$ cat src/rtl/micro_exec_ctrl.sv
// Execution sequencer for the 16-bit micro core: single-step, rate-limited free-run
// and free-run with a PC breakpoint, plus an executed-instruction counter.
module micro_exec_ctrl #(
    parameter int unsigned RATE_BASE  = 1_000_000,
    parameter int unsigned SETTLE_CYC = 2,
    parameter int unsigned CNT_W      = 32
) (
    input  logic        clk,
    input  logic        rst,
    input  logic        step_tick,
    input  logic        run_tick,
    input  logic        ext_req,
    input  logic [1:0]  rate_sel,
    input  logic        bp_en,
    input  logic [15:0] bp_addr,
    input  logic [15:0] monPC,
    output logic        pc_enable,
    output logic        ext_ctl,
    output logic        running,
    output logic        bp_hit,
    output logic [15:0] instr_cnt,
    output logic [2:0]  state_dbg
);

    typedef enum logic [2:0] {
        S_IDLE     = 3'd0,
        S_FIRE     = 3'd1,
        S_SETTLE   = 3'd2,
        S_RUN_WAIT = 3'd3,
        S_BREAK    = 3'd4
    } state_t;

    state_t           state_q, state_d;
    logic             from_run_q, from_run_d;
    logic [3:0]       settle_q, settle_d;
    logic [CNT_W-1:0] rate_q, rate_d;
    logic [CNT_W-1:0] period_m1;
    logic [15:0]      cnt_q;
    logic             ext_q;
    logic             bp_match;

    // Period is re-evaluated every cycle so a rate_sel change applies immediately.
    assign period_m1 = (CNT_W'(RATE_BASE) << {rate_sel, 1'b0}) - CNT_W'(1);
    assign bp_match  = bp_en && (monPC == bp_addr);

    always_ff @(posedge clk or negedge rst) begin
        if (!rst) begin
            state_q    <= S_IDLE;
            from_run_q <= 1'b0;
            settle_q   <= 4'd0;
            rate_q     <= '0;
        end else begin
            state_q    <= state_d;
            from_run_q <= from_run_d;
            settle_q   <= settle_d;
            rate_q     <= rate_d;
        end
    end

    always_comb begin
        state_d    = state_q;
        from_run_d = from_run_q;
        settle_d   = settle_q;
        rate_d     = rate_q;
        // The rate counter keeps counting through FIRE/SETTLE of a run so the
        // settle time sits inside the run period rather than adding to it.
        if (running) begin
            rate_d = rate_q + CNT_W'(1);
        end
        case (state_q)
            S_IDLE: begin
                if (run_tick) begin
                    state_d = S_RUN_WAIT;
                    rate_d  = '0;
                end else if (step_tick) begin
                    state_d    = S_FIRE;
                    from_run_d = 1'b0;
                end
            end
            S_FIRE: begin
                state_d  = S_SETTLE;
                settle_d = 4'(SETTLE_CYC);
                if (run_tick) begin
                    from_run_d = 1'b0;
                end
            end
            S_SETTLE: begin
                if (run_tick) begin
                    from_run_d = 1'b0;
                end
                if (settle_q <= 4'd1) begin
                    settle_d = 4'd0;
                    if (bp_match) begin
                        state_d    = S_BREAK;
                        from_run_d = 1'b0;
                    end else if (from_run_d) begin
                        state_d = S_RUN_WAIT;
                    end else begin
                        state_d = S_IDLE;
                    end
                end else begin
                    settle_d = settle_q - 4'd1;
                end
            end
            S_RUN_WAIT: begin
                if (run_tick) begin
                    state_d    = S_IDLE;
                    from_run_d = 1'b0;
                end else if (rate_q >= period_m1) begin
                    state_d    = S_FIRE;
                    from_run_d = 1'b1;
                    rate_d     = '0;
                end
            end
            S_BREAK: begin
                if (run_tick) begin
                    state_d = S_RUN_WAIT;
                    rate_d  = '0;
                end else if (step_tick) begin
                    state_d    = S_FIRE;
                    from_run_d = 1'b0;
                end
            end
            default: begin
                state_d    = S_IDLE;
                from_run_d = 1'b0;
            end
        endcase
    end

    always_ff @(posedge clk or negedge rst) begin
        if (!rst) begin
            cnt_q <= 16'd0;
            ext_q <= 1'b0;
        end else begin
            if (state_q == S_FIRE) begin
                cnt_q <= cnt_q + 16'd1;
            end
            // extCtl may only change while no instruction is executing.
            if (state_q == S_IDLE || state_q == S_BREAK) begin
                ext_q <= ext_req;
            end
        end
    end

    assign pc_enable = (state_q == S_FIRE);
    assign bp_hit    = (state_q == S_BREAK);
    assign running   = (state_q == S_RUN_WAIT) ||
                       (from_run_q && (state_q == S_FIRE || state_q == S_SETTLE));
    assign ext_ctl   = ext_q;
    assign instr_cnt = cnt_q;
    assign state_dbg = state_q;

endmodule

$ cat config.mk
export PLATFORM = ihp-sg13g2
export DESIGN_NAME = micro_exec_ctrl
export DESIGN_NICKNAME = d
export VERILOG_FILES = /design/src/rtl/micro_exec_ctrl.sv
export SDC_FILE = /design/constraint.sdc
export NUM_CORES = 1
export LEC_CHECK = 0
export ABC_AREA = 1
export BUFFER_PORTS_ARGS = -buffer_cell sg13g2_buf_2
export CAP_MARGIN = 10
export CORE_MARGIN = 24
export CORE_UTILIZATION = 50
export CTS_CLUSTER_SIZE = 6
export DETAILED_ROUTE_END_ITERATION = 7
export PLACE_DENSITY_LB_ADDON = 0.25
export SETUP_SLACK_MARGIN = 0.5
export SKIP_CTS_REPAIR_TIMING = 1
export SYNTH_ARGS = -nofsm -noshare
export SYNTH_HDL_FRONTEND = slang
export SYNTH_SLANG_ARGS = --single-unit
$ cat constraint.sdc
create_clock -name clk -period 2.4 [get_ports clk]
set_input_delay 0.24 -clock clk [delete_from_list [all_inputs] [get_ports clk]]
set_output_delay 0.24 -clock clk [all_outputs]
set_load 0.01 [all_outputs]
* After elaboration in Yosys (flattened, before gate mapping)
Index checks and enable logic that the tools add are counted.
** Storage, ports and cells
- Output and inout bits :: 23
- Word-level logic and storage cells :: 57
- Memory bits (writable) :: 0
- Flip-flop bits (word level) :: 57
- Latch bits :: 0
- Memories :: 0
- Memory bits (read-only) :: 0
** Operators by class
- Eq/ne operators :: 10
- Shift-type cells :: 1
- Order comparisons :: 2
- Reductions and logical operators :: 10
- Bitwise operators :: 0
- Divide/modulo/power cells :: 0
- Multiply operators :: 0
- Mux-type cells :: 24
- $add $sub $neg :: 4
** Operators with widths (number)
- $mux W32 :: 4
- $pmux W32 S2 :: 1
- $add A32 B1 Y32 const B :: 1
- $ge A32 B32 Y1 :: 1
- $shl A20 B3 Y32 const A :: 1
- $sub A32 B1 Y32 const B :: 1
- $mux W3 :: 6
- $add A16 B1 Y16 const B :: 1
- $eq A16 B16 Y1 :: 1
- $pmux W3 S4 :: 1
- $mux W1 :: 8
- $pmux W4 S2 :: 1
- $eq A3 B2 Y1 const B :: 2
- $reduce_and A3 Y1 :: 2
- $le A4 B1 Y1 const B :: 1
- $mux W4 :: 1
- $ne A2 B2 Y1 const B :: 2
- $pmux W1 S4 :: 1
- $sub A4 B1 Y4 const B :: 1
- $eq A3 B1 Y1 const B :: 1
- $eq A3 B3 Y1 const B :: 1
- $logic_not A3 Y1 :: 1
- $logic_or A1 B1 Y1 :: 3
- $ne A3 B1 Y1 const B :: 1
- 6 further kinds :: 7

* Longest topological paths before layout
Gate-level depths: netlist (run 1).
- Word-level depth :: 8
- Depth in mapped cells :: 24
- Gate-level depth less buffers :: 22

* Least setup slack after synthesis (run 1)
No wires, ideal clock.
- Path kind :: reg2reg
- Start point :: register state_q[0] (netlist: state_dbg[0])
- End point :: register rate_q[31]
- Data arrival time :: 2228 ps
- Stages on the path, launching flop included :: 16
- Setup slack :: 49 ps
- Setup time :: 124 ps
- Cells stage by stage :: dfrbpq_1 inv_4 nor3_2 nor2_2 o21ai_1 nand3_1 nor3_2 nand3_1 nor2_2 nand3_1 nor2_2 nand2_2 nor2_2 nand3_1 nor2_1 a21oi_1
** On the way
- Word-level cells in the longest chain between the ends :: 8
** Ends and longest elaborated chain
- start, declared :: line 33 : state_t state_q, state_d;
- start signal, assigned :: line 53 : state_q <= state_d;
- $eq A3 B1 Y1 *
- net pc_enable :: line 17 : output logic pc_enable,
- $logic_or A1 B1 Y1 * :: line 149 : (from_run_q && (state_q == S_FIRE || state_q == S_SETTLE));
- $logic_and A1 B1 Y1 * :: line 149
- $logic_or A1 B1 Y1 * :: line 148 : assign running = (state_q == S_RUN_WAIT) ||
- net running :: line 19 : output logic running,
- $mux W32 * :: line 67 : if (running) begin
- $mux W32 :: line 109 : end else if (rate_q >= period_m1) begin
- $mux W32 :: line 106 : if (run_tick) begin
- $pmux W32 S2 * :: line 70 : case (state_q)
- net rate_d[31] :: line 36 : logic [CNT_W-1:0] rate_q, rate_d;
- end signal, assigned :: line 56 : rate_q <= rate_d;
- end, declared :: line 36
The timed path passes the listed nets; every way through them passes the cells marked *.
A chain may end at the register's enable or synchronous reset.

* Worst setup path after layout (run 1)
- Start point :: register state_q[1] (netlist: state_dbg[1])
- End point :: register rate_q[31]
** On the way
- Word-level cells in the longest chain between the ends :: 8
** Ends and longest elaborated chain (line)
- $eq A3 B1 Y1 or $eq A3 B2 Y1 (tied branches) :: 149
- $logic_or A1 B1 Y1 :: 149
- $logic_and A1 B1 Y1 :: 149
- $logic_or A1 B1 Y1 :: 148
- $mux W32 :: 67
- $mux W32 :: 109
- $mux W32 :: 106
- $pmux W32 S2 * :: 70
- net rate_d[31] :: 36
Marks and branches as above.

==> flow_summary_export.csv, run 1 <==
group,metric,value,unit
worst_setup_path,critPathBufInv,1,
global_route,grt_max_degree,17,
floorplan,ioPinCount,63,
timing,setup_viol,0,
cts,clk_pin_slew_worst_paths,30,ps
worst_setup_path,endpoint_kind,"flip-flop",
timing,whs,102,ps
timing,finalHoldViolCount,0,
worst_setup_path,critPathMaxFanout,5,
timing,max_freq,509,MHz
route,dr_total_vias,2986,
placed_design,place_area,6530,sq um
synthesis,syn-cell-area,5860,sq um
placed_design,place_congestion,0.542,
status,failed_checks,"fanout limit",
floorplan,rows,27,
power,p_leak,269,nW
floorplan,die_h,156,um
cts,cts_buffers,17,
worst_setup_path,startpoint_type,"flip-flop",
placed_design,io_buffers,62,
floorplan,initial_core_util,53.2,%
cts,htreeDepth,4,
timing,tightest_slew,285,ps
synthesis,ys_seq_elements,57,
route,drt-vias-per-instance,5.42,
flow_run,drv_cap,0,
route,drc,0,
synthesis,synth_ff_type,"dfrbpq_1",
cells_and_area,layout-drive-gt1-share,21.1,%
timing,fin_skew,6.53,ps
global_route,antenna_found_initial,0,
cts,cts_buffer_depth,2,
synthesis,netlist_instances,414,
cells_and_area,antenna_cells,0,
synthesis,synth_nets,454,
worst_setup_path,slowest_delay,200,ps
route,drtPass1Iterations,5,
worst_setup_path,cpMostUsedCell,"nor2_2",
status,outcome,"finished, violations left",
global_route,grt_pass1_wl,17.3,mm
floorplan,dieArea,24400,sq um
timing,drv_fanout,1,
timing,maxSlewViolCount,0,
global_route,grt_overflow,0,
timing,fin_crit,1970,ps
power,power_density,404,nW/um^2
synthesis,ys_warn_count,1,
timing,rsz0062_at_grt,"yes",
global_route,gr-usage-all-layers,6.32,%
min_path,worst_hold_path_type,"input pin to flip-flop",
placed_design,dp_hpwl,8.70,mm
synthesis,synth_area_per_cell,14.2,sq um
cells_and_area,final_nets,578,
worst_setup_path,cp_slowest_cell,"dfrbpq_2",
synthesis,synth.distinct_cells,25,
route,wl,11.2,mm
timing,period_share,81.9,%
floorplan,die_w,156,um
worst_setup_path,crit_family,"simple AND/OR/NAND/NOR gates",
worst_setup_path,critPathKind,"flip-flop to flip-flop",
route,dr.first_iter.drc_count,181,
cells_and_area,postLayoutCellArea,7340,sq um
floorplan,taps,0,
worst_setup_path,crit_arrival,2180,ps
route,postRouteAntennaNets,0,
cts,cts-root-buf,"buf_4",
timing,fin_tns_setup,0,ps
cts,cts_sinks,57,
worst_setup_path,worstPathCellList,"inv_2 > nor3_2 > nor2_2 > o21ai_1 > nand3_1 > nor3_2 > nand3_1 > nor2_2 > nand3_1 > nor2_2 > nand2_2 > nor2_2 > nand3_1 > nor2_2 > a21oi_1",
route,wire_per_inst,20.4,um
cts,clk_latency,330,ps
cells_and_area,utilization,66.6,%
cts,cts_tree,"built",
worst_setup_path,crit_required,2610,ps
global_route,grt_pass1_vias,2922,
timing,slew_headroom,88.6,%
floorplan,coreArea,11000,sq um
power,ir_worst_vdd,0.00572,V
cells_and_area,area_growth,25.2,%
synthesis,seq_area_frac_synth,47.6,%
[sequential cells by signal, indices dropped and copies added, names as in the netlist]
name and count:
settle_q 4, instr_cnt 16, from_run_q 1, state_dbg 3, ext_ctl 1, rate_q 32
[final timing paths]
check,slack (ps),depth (start not counted),start,to
min reg2reg,280,1,instr_cnt[15],instr_cnt[15]
max,430,15,state_dbg[1],rate_q[31]
min,100,2,ext_req,ext_ctl
min in group asynchronous,140,1,rst,instr_cnt[6]
max reg2reg,430,15,state_dbg[1],rate_q[31]
max in group asynchronous,1540,4,rst,state_dbg[1]
[kinds of logic after synthesis]
family,after synthesis,synth area share (%)
and+or+nand+nor,206,28.4
buffers and inverters,67,6.44
DFF,57,47.6
AOI/OAI and AO/OA,44,7.61
xor gates and xnor gates,39,9.65
muxes,1,0.309
[worst reg2reg max path, stage delays in order (launching register included)]
cell and delay [ps]:
dfrbpq_2 200, inv_2 30, nor3_2 110, nor2_2 70, o21ai_1 120, nand3_1 130
nor3_2 120, nand3_1 130, nor2_2 90, nand3_1 150, nor2_2 130, nand2_2 110
nor2_2 110, nand3_1 160, nor2_2 90, a21oi_1 80
[layer usage]
metal   wire length (um)  global-route usage (%)
Metal3              4720                    9.94
Metal4               375                   0.169
Metal5                 0                       0
Metal2              6140                    15.8
[synth_stat cells, types with 2 or more instances]
library cell / instances / area [sq um]
a221oi_1: 6 / 87.1
nand2b_1: 13 / 118
nor2b_1: 16 / 145
nor3_2: 2 / 32.7
xnor2_1: 25 / 363
nor2_2: 4 / 43.5
nor3_1: 9 / 81.6
a21oi_1: 18 / 163
nand2_1: 71 / 515
inv_1: 62 / 337
a22oi_1: 6 / 65.1
buf_1: 4 / 29.0
dfrbpq_1: 57 / 2790
xor2_1: 14 / 203
nor4_1: 2 / 21.8
nor2_1: 63 / 457
nand3_1: 19 / 172
o21ai_1: 13 / 118
nand4_1: 4 / 43.5
[layout by cell type (no fill, tap or decap), drive strengths merged]
master    n
a21o      1
a21oi    18
a221oi    6
a22oi     6
and2      1
and3      1
buf     134
dfrbpq   57
inv      70
mux2      1
nand2    72
nand2b   13
nand3    19
nand4     4
nor2     67
nor2b    16
nor3     11
nor4      2
o21ai    13
xnor2    25
xor2     14
[area by class of cell]
type / instances / area (sq um)
Inverter: 63 / 350
Fill cell: 562 / 3680
Clock inverter: 7 / 38.1
Timing Repair Buffer: 109 / 938
Clock buffer: 25 / 450
Multi-Input combinational cell: 290 / 2760
Sequential cell: 57 / 2810
[stage by stage]
| step | total power (W) | cells | worst slack (ps) |
|---|---|---|---|
| floorplan | 0.00184 | 414 | 93.4 |
| global placement | 0.00203 | 489 | 361 |
| detailed placement | 0.00205 | 489 | 261 |
| CTS | 0.00290 | 521 | 241 |
| global route | 0.00310 | 551 | 250 |
| finish | 0.00297 | 551 | 434 |
[report_power, final]
group	internal [W]	switching [W]	total [W]
clock	0.000547	0.000299	0.000847
sequential	0.00147	0.0000666	0.00153
combinational	0.000267	0.000322	0.000589
(Power assumes the default switching activity.)
==> inputs of run 2 (changes only) <==
==> constraint.sdc (replaced) <==
create_clock -name clk -period 1.65 [get_ports clk]
set_input_delay 0.165 -clock clk [delete_from_list [all_inputs] [get_ports clk]]
set_output_delay 0.165 -clock clk [all_outputs]
set_load 0.01 [all_outputs]
==> run 2 against run 1 <==
Net effect: the flow finishes with violations (fanout limit, setup timing); critical path type unchanged; first-iteration DRC count up 39%; non-clock buffer count grew 29; clock-buffer cell count is the same; highest routed layer unchanged; clock power is 44% higher; largest power group unchanged.
==> flow_summary_export.csv, run 2 (synthesis gave the netlist of run 1 again) <==
group,metric,value,unit
power,seq_power_share,49.8,%
cts,clk_pin_slew_worst_paths,30,ps
power,netSwitchingFraction,23.2,%
floorplan,rows,27,
cells_and_area,largest_reg_flops,32,
worst_setup_path,critPathMaxFanout,4,
floorplan,initial_core_util,53.2,%
power,total_power,0.00445,W
placed_design,io_buffers,62,
min_path,worst_hold_path_type,"input pin to flip-flop",
worst_setup_path,crit_arrival,2040,ps
power,p_sw,0.00103,W
placed_design,place_congestion,0.542,
cells_and_area,final_common_cell,"buf_1",
power,p_leak,254,nW
global_route,grt_pass1_vias,3079,
timing,setup_viol,38,
floorplan,die_h,156,um
cts,htreeDepth,4,
floorplan,taps,0,
route,drc,0,
cells_and_area,layout-drive-gt1-share,27.9,%
placed_design,dp_hpwl,8.85,mm
global_route,grt_overflow,0,
worst_setup_path,crit_required,1850,ps
route,wl,11.6,mm
status,outcome,"finished, violations left",
timing,fin_crit,1830,ps
flow_run,drv_cap,0,
cts,cts_sinks,57,
timing,finalWorstSetupSlack,-184,ps
timing,period_share,111,%
worst_setup_path,critPathKind,"flip-flop to flip-flop",
timing,tightest_slew,311,ps
route,dr.first_iter.drc_count,252,
global_route,grt_max_degree,17,
floorplan,ioPinCount,63,
cts,clk_latency,330,ps
timing,max_freq,545,MHz
timing,maxSlewViolCount,0,
cts,cts_tree,"built",
timing,rsz0062_at_grt,"yes",
worst_setup_path,endpoint_kind,"flip-flop",
cells_and_area,antenna_cells,0,
cells_and_area,area_growth,33.2,%
cells_and_area,final_nets,607,
route,drtPass1Iterations,4,
power,power_density,569,nW/um^2
cells_and_area,largest-register,"rate_q",
cts,cts_buffer_depth,2,
worst_setup_path,startpoint_type,"flip-flop",
cells_and_area,postLayoutCellArea,7810,sq um
floorplan,die_w,156,um
cells_and_area,utilization,70.8,%
route,wire_per_inst,20.0,um
status,failed_checks,"fanout limit, setup timing",
route,dr_total_vias,3065,
timing,finalHoldViolCount,0,
power,p_int,0.00341,W
timing,fin_tns_setup,-2920,ps
global_route,gr-usage-all-layers,6.56,%
route,postRouteAntennaNets,0,
power,clkPwrFrac,27.3,%
timing,drv_fanout,1,
global_route,grt_pass1_wl,18.2,mm
floorplan,dieArea,24400,sq um
power,ir_worst_vdd,0.0115,V
floorplan,coreArea,11000,sq um
timing,slew_headroom,87.6,%
cts,cts-root-buf,"buf_4",
placed_design,place_area,6940,sq um
power,p_comb_share,22.9,%
timing,fin_skew,4.83,ps
cells_and_area,layout_common_cells,"buf_1, buf_2, inv_1, nand2_1, dfrbpq_1",
global_route,antenna_found_initial,0,
route,drt-vias-per-instance,5.28,
cts,cts_buffers,17,
==> run 2: cell type report <==
class	instances	area, sq um
Clock inverter	7	38.1
Clock buffer	25	450
Multi-Input combinational cell	290	2910
Inverter	63	370
Timing Repair Buffer	138	1240
Sequential cell	57	2800
Fill cell	517	3210
==> run 2: final timing paths <==
kind                                from             to  slack (ps)  cells past startpoint
setup / recovery            state_dbg[0]     rate_q[30]        -180                     16
hold / removal                   ext_req        ext_ctl          40                      2
setup reg to reg            state_dbg[0]     rate_q[30]        -180                     16
hold reg to reg            instr_cnt[15]  instr_cnt[15]         280                      1
max in group asynchronous            rst      rate_q[6]         770                      4
min in group asynchronous            rst  instr_cnt[10]         370                      2
==> run 2: critical path, stage by stage (launching register included) <==
cell and delay, ps:
dfrbpq_2 220, inv_4 30, nor3_2 90, nor2_2 70, o21ai_1 130, nand3_1 140
nor3_2 100, nand3_1 130, nor2_2 70, nand3_1 110, nor2_2 80, nand2_2 80
nor2_2 70, nand3_1 190, nand2_1 70, nand2_1 50, nor2_1 60
==> run 2: power by group through the flow <==
| stage | Sequential, W | Combinational, W | Clock (W) |
|---|---|---|---|
| 2_1_floorplan | 0.00225 | 0.000471 | 0 |
| 3_3_place_gp | 0.00222 | 0.000822 | 0 |
| 3_5_place_dp | 0.00223 | 0.000840 | 0 |
| 4_1_cts | 0.00221 | 0.000852 | 0.00123 |
| 5_1_grt | 0.00223 | 0.00113 | 0.00131 |
| 6_report | 0.00221 | 0.00102 | 0.00122 |
==> run 2: per-layer routing <==
metal	up-vias	wire length, um	track usage [%]
Metal2	1316	6380	16.7
Metal1	1675	-	-
Metal4	0	418	0.0564
Metal5	-	0	0
Metal3	74	4800	10.2
==> run 2: per-stage QoR <==
step | hold WS, ps | cells | setup WS, ps
floorplan | 246 | 414 | -657
global placement | 257 | 531 | -12.0
detailed placement | 267 | 531 | -124
CTS | -8.84 | 563 | -147
global route | 11.4 | 580 | -375
finish | 35.8 | 580 | -184
==> inputs of run 3 (changes only) <==
--- a/config.mk
+++ b/config.mk
@@ -13,7 +13,6 @@
 export CTS_CLUSTER_SIZE = 6
 export DETAILED_ROUTE_END_ITERATION = 7
 export PLACE_DENSITY_LB_ADDON = 0.25
-export SETUP_SLACK_MARGIN = 0.5
 export SKIP_CTS_REPAIR_TIMING = 1
 export SYNTH_ARGS = -nofsm -noshare
 export SYNTH_HDL_FRONTEND = slang
==> run 3 against run 2 <==
Net effect: the run still ends with fanout limit, setup timing unresolved; clock skew about the same; global-route usage down 0.12 points; routed wire length down 1.2%; clock-buffer cell count unchanged; cell area down 2.4%; flip-flop and latch count unchanged; die area unchanged; clock power about the same; critical path type unchanged; largest cell class unchanged.
==> flow_summary_export.csv, run 3 (synthesis gave the netlist of run 1 again) <==
group,metric,value,unit
status,outcome,"finished, violations left",
status,failed_checks,"fanout limit, setup timing",
cells_and_area,layout-drive-gt1-share,24.1,%
cells_and_area,antenna_cells,0,
worst_setup_path,critPathKind,"flip-flop to flip-flop",
placed_design,dp_hpwl,9.03,mm
cells_and_area,postLayoutCellArea,7620,sq um
route,drc,0,
global_route,grt_pass1_wl,17.9,mm
floorplan,coreArea,11000,sq um
worst_setup_path,startpoint_type,"flip-flop",
cts,cts_sinks,57,
timing,setup_viol,36,
placed_design,dp_slack,-107,ps
floorplan,taps,0,
worst_setup_path,crit_arrival,2010,ps
flow_run,drv_cap,0,
timing,period_share,109,%
min_path,worst_hold_path_type,"input pin to flip-flop",
timing,finalHoldViolCount,0,
floorplan,die_w,156,um
cells_and_area,largest-register,"rate_q",
timing,tightest_slew,299,ps
timing,fin_crit,1810,ps
cells_and_area,largest_reg_flops,32,
worst_setup_path,critPathMaxFanout,4,
worst_setup_path,slowest_delay,210,ps
power,ir_worst_vdd,0.0104,V
worst_setup_path,crit_family,"simple AND/OR/NAND/NOR gates",
global_route,grt_overflow,0,
cts,cts-root-buf,"buf_4",
route,postRouteAntennaNets,0,
cells_and_area,final_common_cell,"inv_1",
floorplan,rows,27,
route,dr.first_iter.drc_count,175,
timing,maxSlewViolCount,0,
power,p_leak,264,nW
worst_setup_path,worstPathCellList,"inv_4 > nor3_2 > nor2_2 > o21ai_1 > nand3_1 > nor3_2 > nand3_1 > nor2_2 > nand3_1 > nor2_2 > nand2_2 > buf_4 > buf_8 > buf_1 > xor2_1 > nor2_1",
cells_and_area,area_growth,29.9,%
worst_setup_path,crit_required,1860,ps
cells_and_area,fillers,521,
cts,cts_buffers,17,
cts,cts_tree,"built",
cells_and_area,multi_input_area,2830,sq um
floorplan,ioPinCount,63,
global_route,grt_pass1_vias,3028,
floorplan,die_h,156,um
global_route,gr-usage-all-layers,6.45,%
timing,slew_headroom,88.1,%
global_route,grt_max_degree,17,
min_path,min_path_cells,2,
cts,htreeDepth,4,
placed_design,place_area,6870,sq um
worst_setup_path,cp_slowest_cell,"dfrbpq_2",
route,drtPass1Iterations,4,
worst_setup_path,r2r_cells,16,
route,drt-vias-per-instance,5.42,
cts,clk_latency,330,ps
floorplan,initial_core_util,53.2,%
worst_setup_path,endpoint_kind,"flip-flop",
cells_and_area,final_nets,596,
power,power_density,568,nW/um^2
floorplan,dieArea,24400,sq um
placed_design,io_buffers,62,
placed_design,place_congestion,0.546,
timing,rsz0062_at_grt,"yes",
timing,fin_skew,5.15,ps
worst_setup_path,critPathBufInv,4,
timing,max_freq,554,MHz
cells_and_area,regArea,2800,sq um
timing,drv_fanout,1,
cells_and_area,layout_common_cells,"inv_1, buf_2, buf_1, nor2_1, dfrbpq_1",
route,wl,11.5,mm
route,dr_total_vias,3085,
worst_setup_path,cp.depth,16,
cts,cts_buffer_depth,2,
cts,clk_pin_slew_worst_paths,30,ps
timing,finalWorstSetupSlack,-156,ps
global_route,antenna_found_initial,0,
route,wire_per_inst,20.1,um
[run 3: cell types whose count changed in the layout (fill, tap and decap cells not counted), sizes merged]
cell,before,now
buf,162,152
dlygate4sd3,1,0
[run 3: layer usage]
layer	wire length, um	global-route usage (%)
Metal2	6070	16.3
Metal3	4800	10.2
Metal4	579	0
Metal5	11	0
[run 3: final timing paths]
check	slack (ps)	start	end
max in group asynchronous	1100	rst	rate_q[7]
setup reg to reg	-160	state_dbg[0]	rate_q[22]
hold / removal	30	ext_req	ext_ctl
setup / recovery	-160	state_dbg[0]	rate_q[22]
min in group asynchronous	70	rst	instr_cnt[10]
hold reg to reg	270	rate_q[31]	rate_q[31]
[run 3: stage by stage]
step | instances | util (%) | TNS (ps) | power [W] | hold WS, ps
after floorplan | 414 | - | -7230 | 0.00268 | 246
after global placement | 529 | 62.3 | -299 | 0.00301 | 256
after detailed placement | 529 | 62.3 | -2220 | 0.00304 | 263
after CTS | 561 | 66.7 | -1650 | 0.00427 | 14.1
after global routing | 569 | 69.1 | -7740 | 0.00453 | 11.0
final | 569 | 69.1 | -1820 | 0.00432 | 29.8
[run 3: where the power goes]
group	internal [W]	switching, W
logic	0.000416	0.000478
clock network	0.000795	0.000424
registers	0.00213	0.0000844
[run 3: area by class of cell]
cell class                      instances  share of cell area (%)
Timing Repair Buffer                  127                    15.2
Inverter                               63                    4.60
Clock buffer                           25                    5.91
Clock inverter                          7                   0.500
Multi-Input combinational cell        290                    37.1
Sequential cell                        57                    36.7
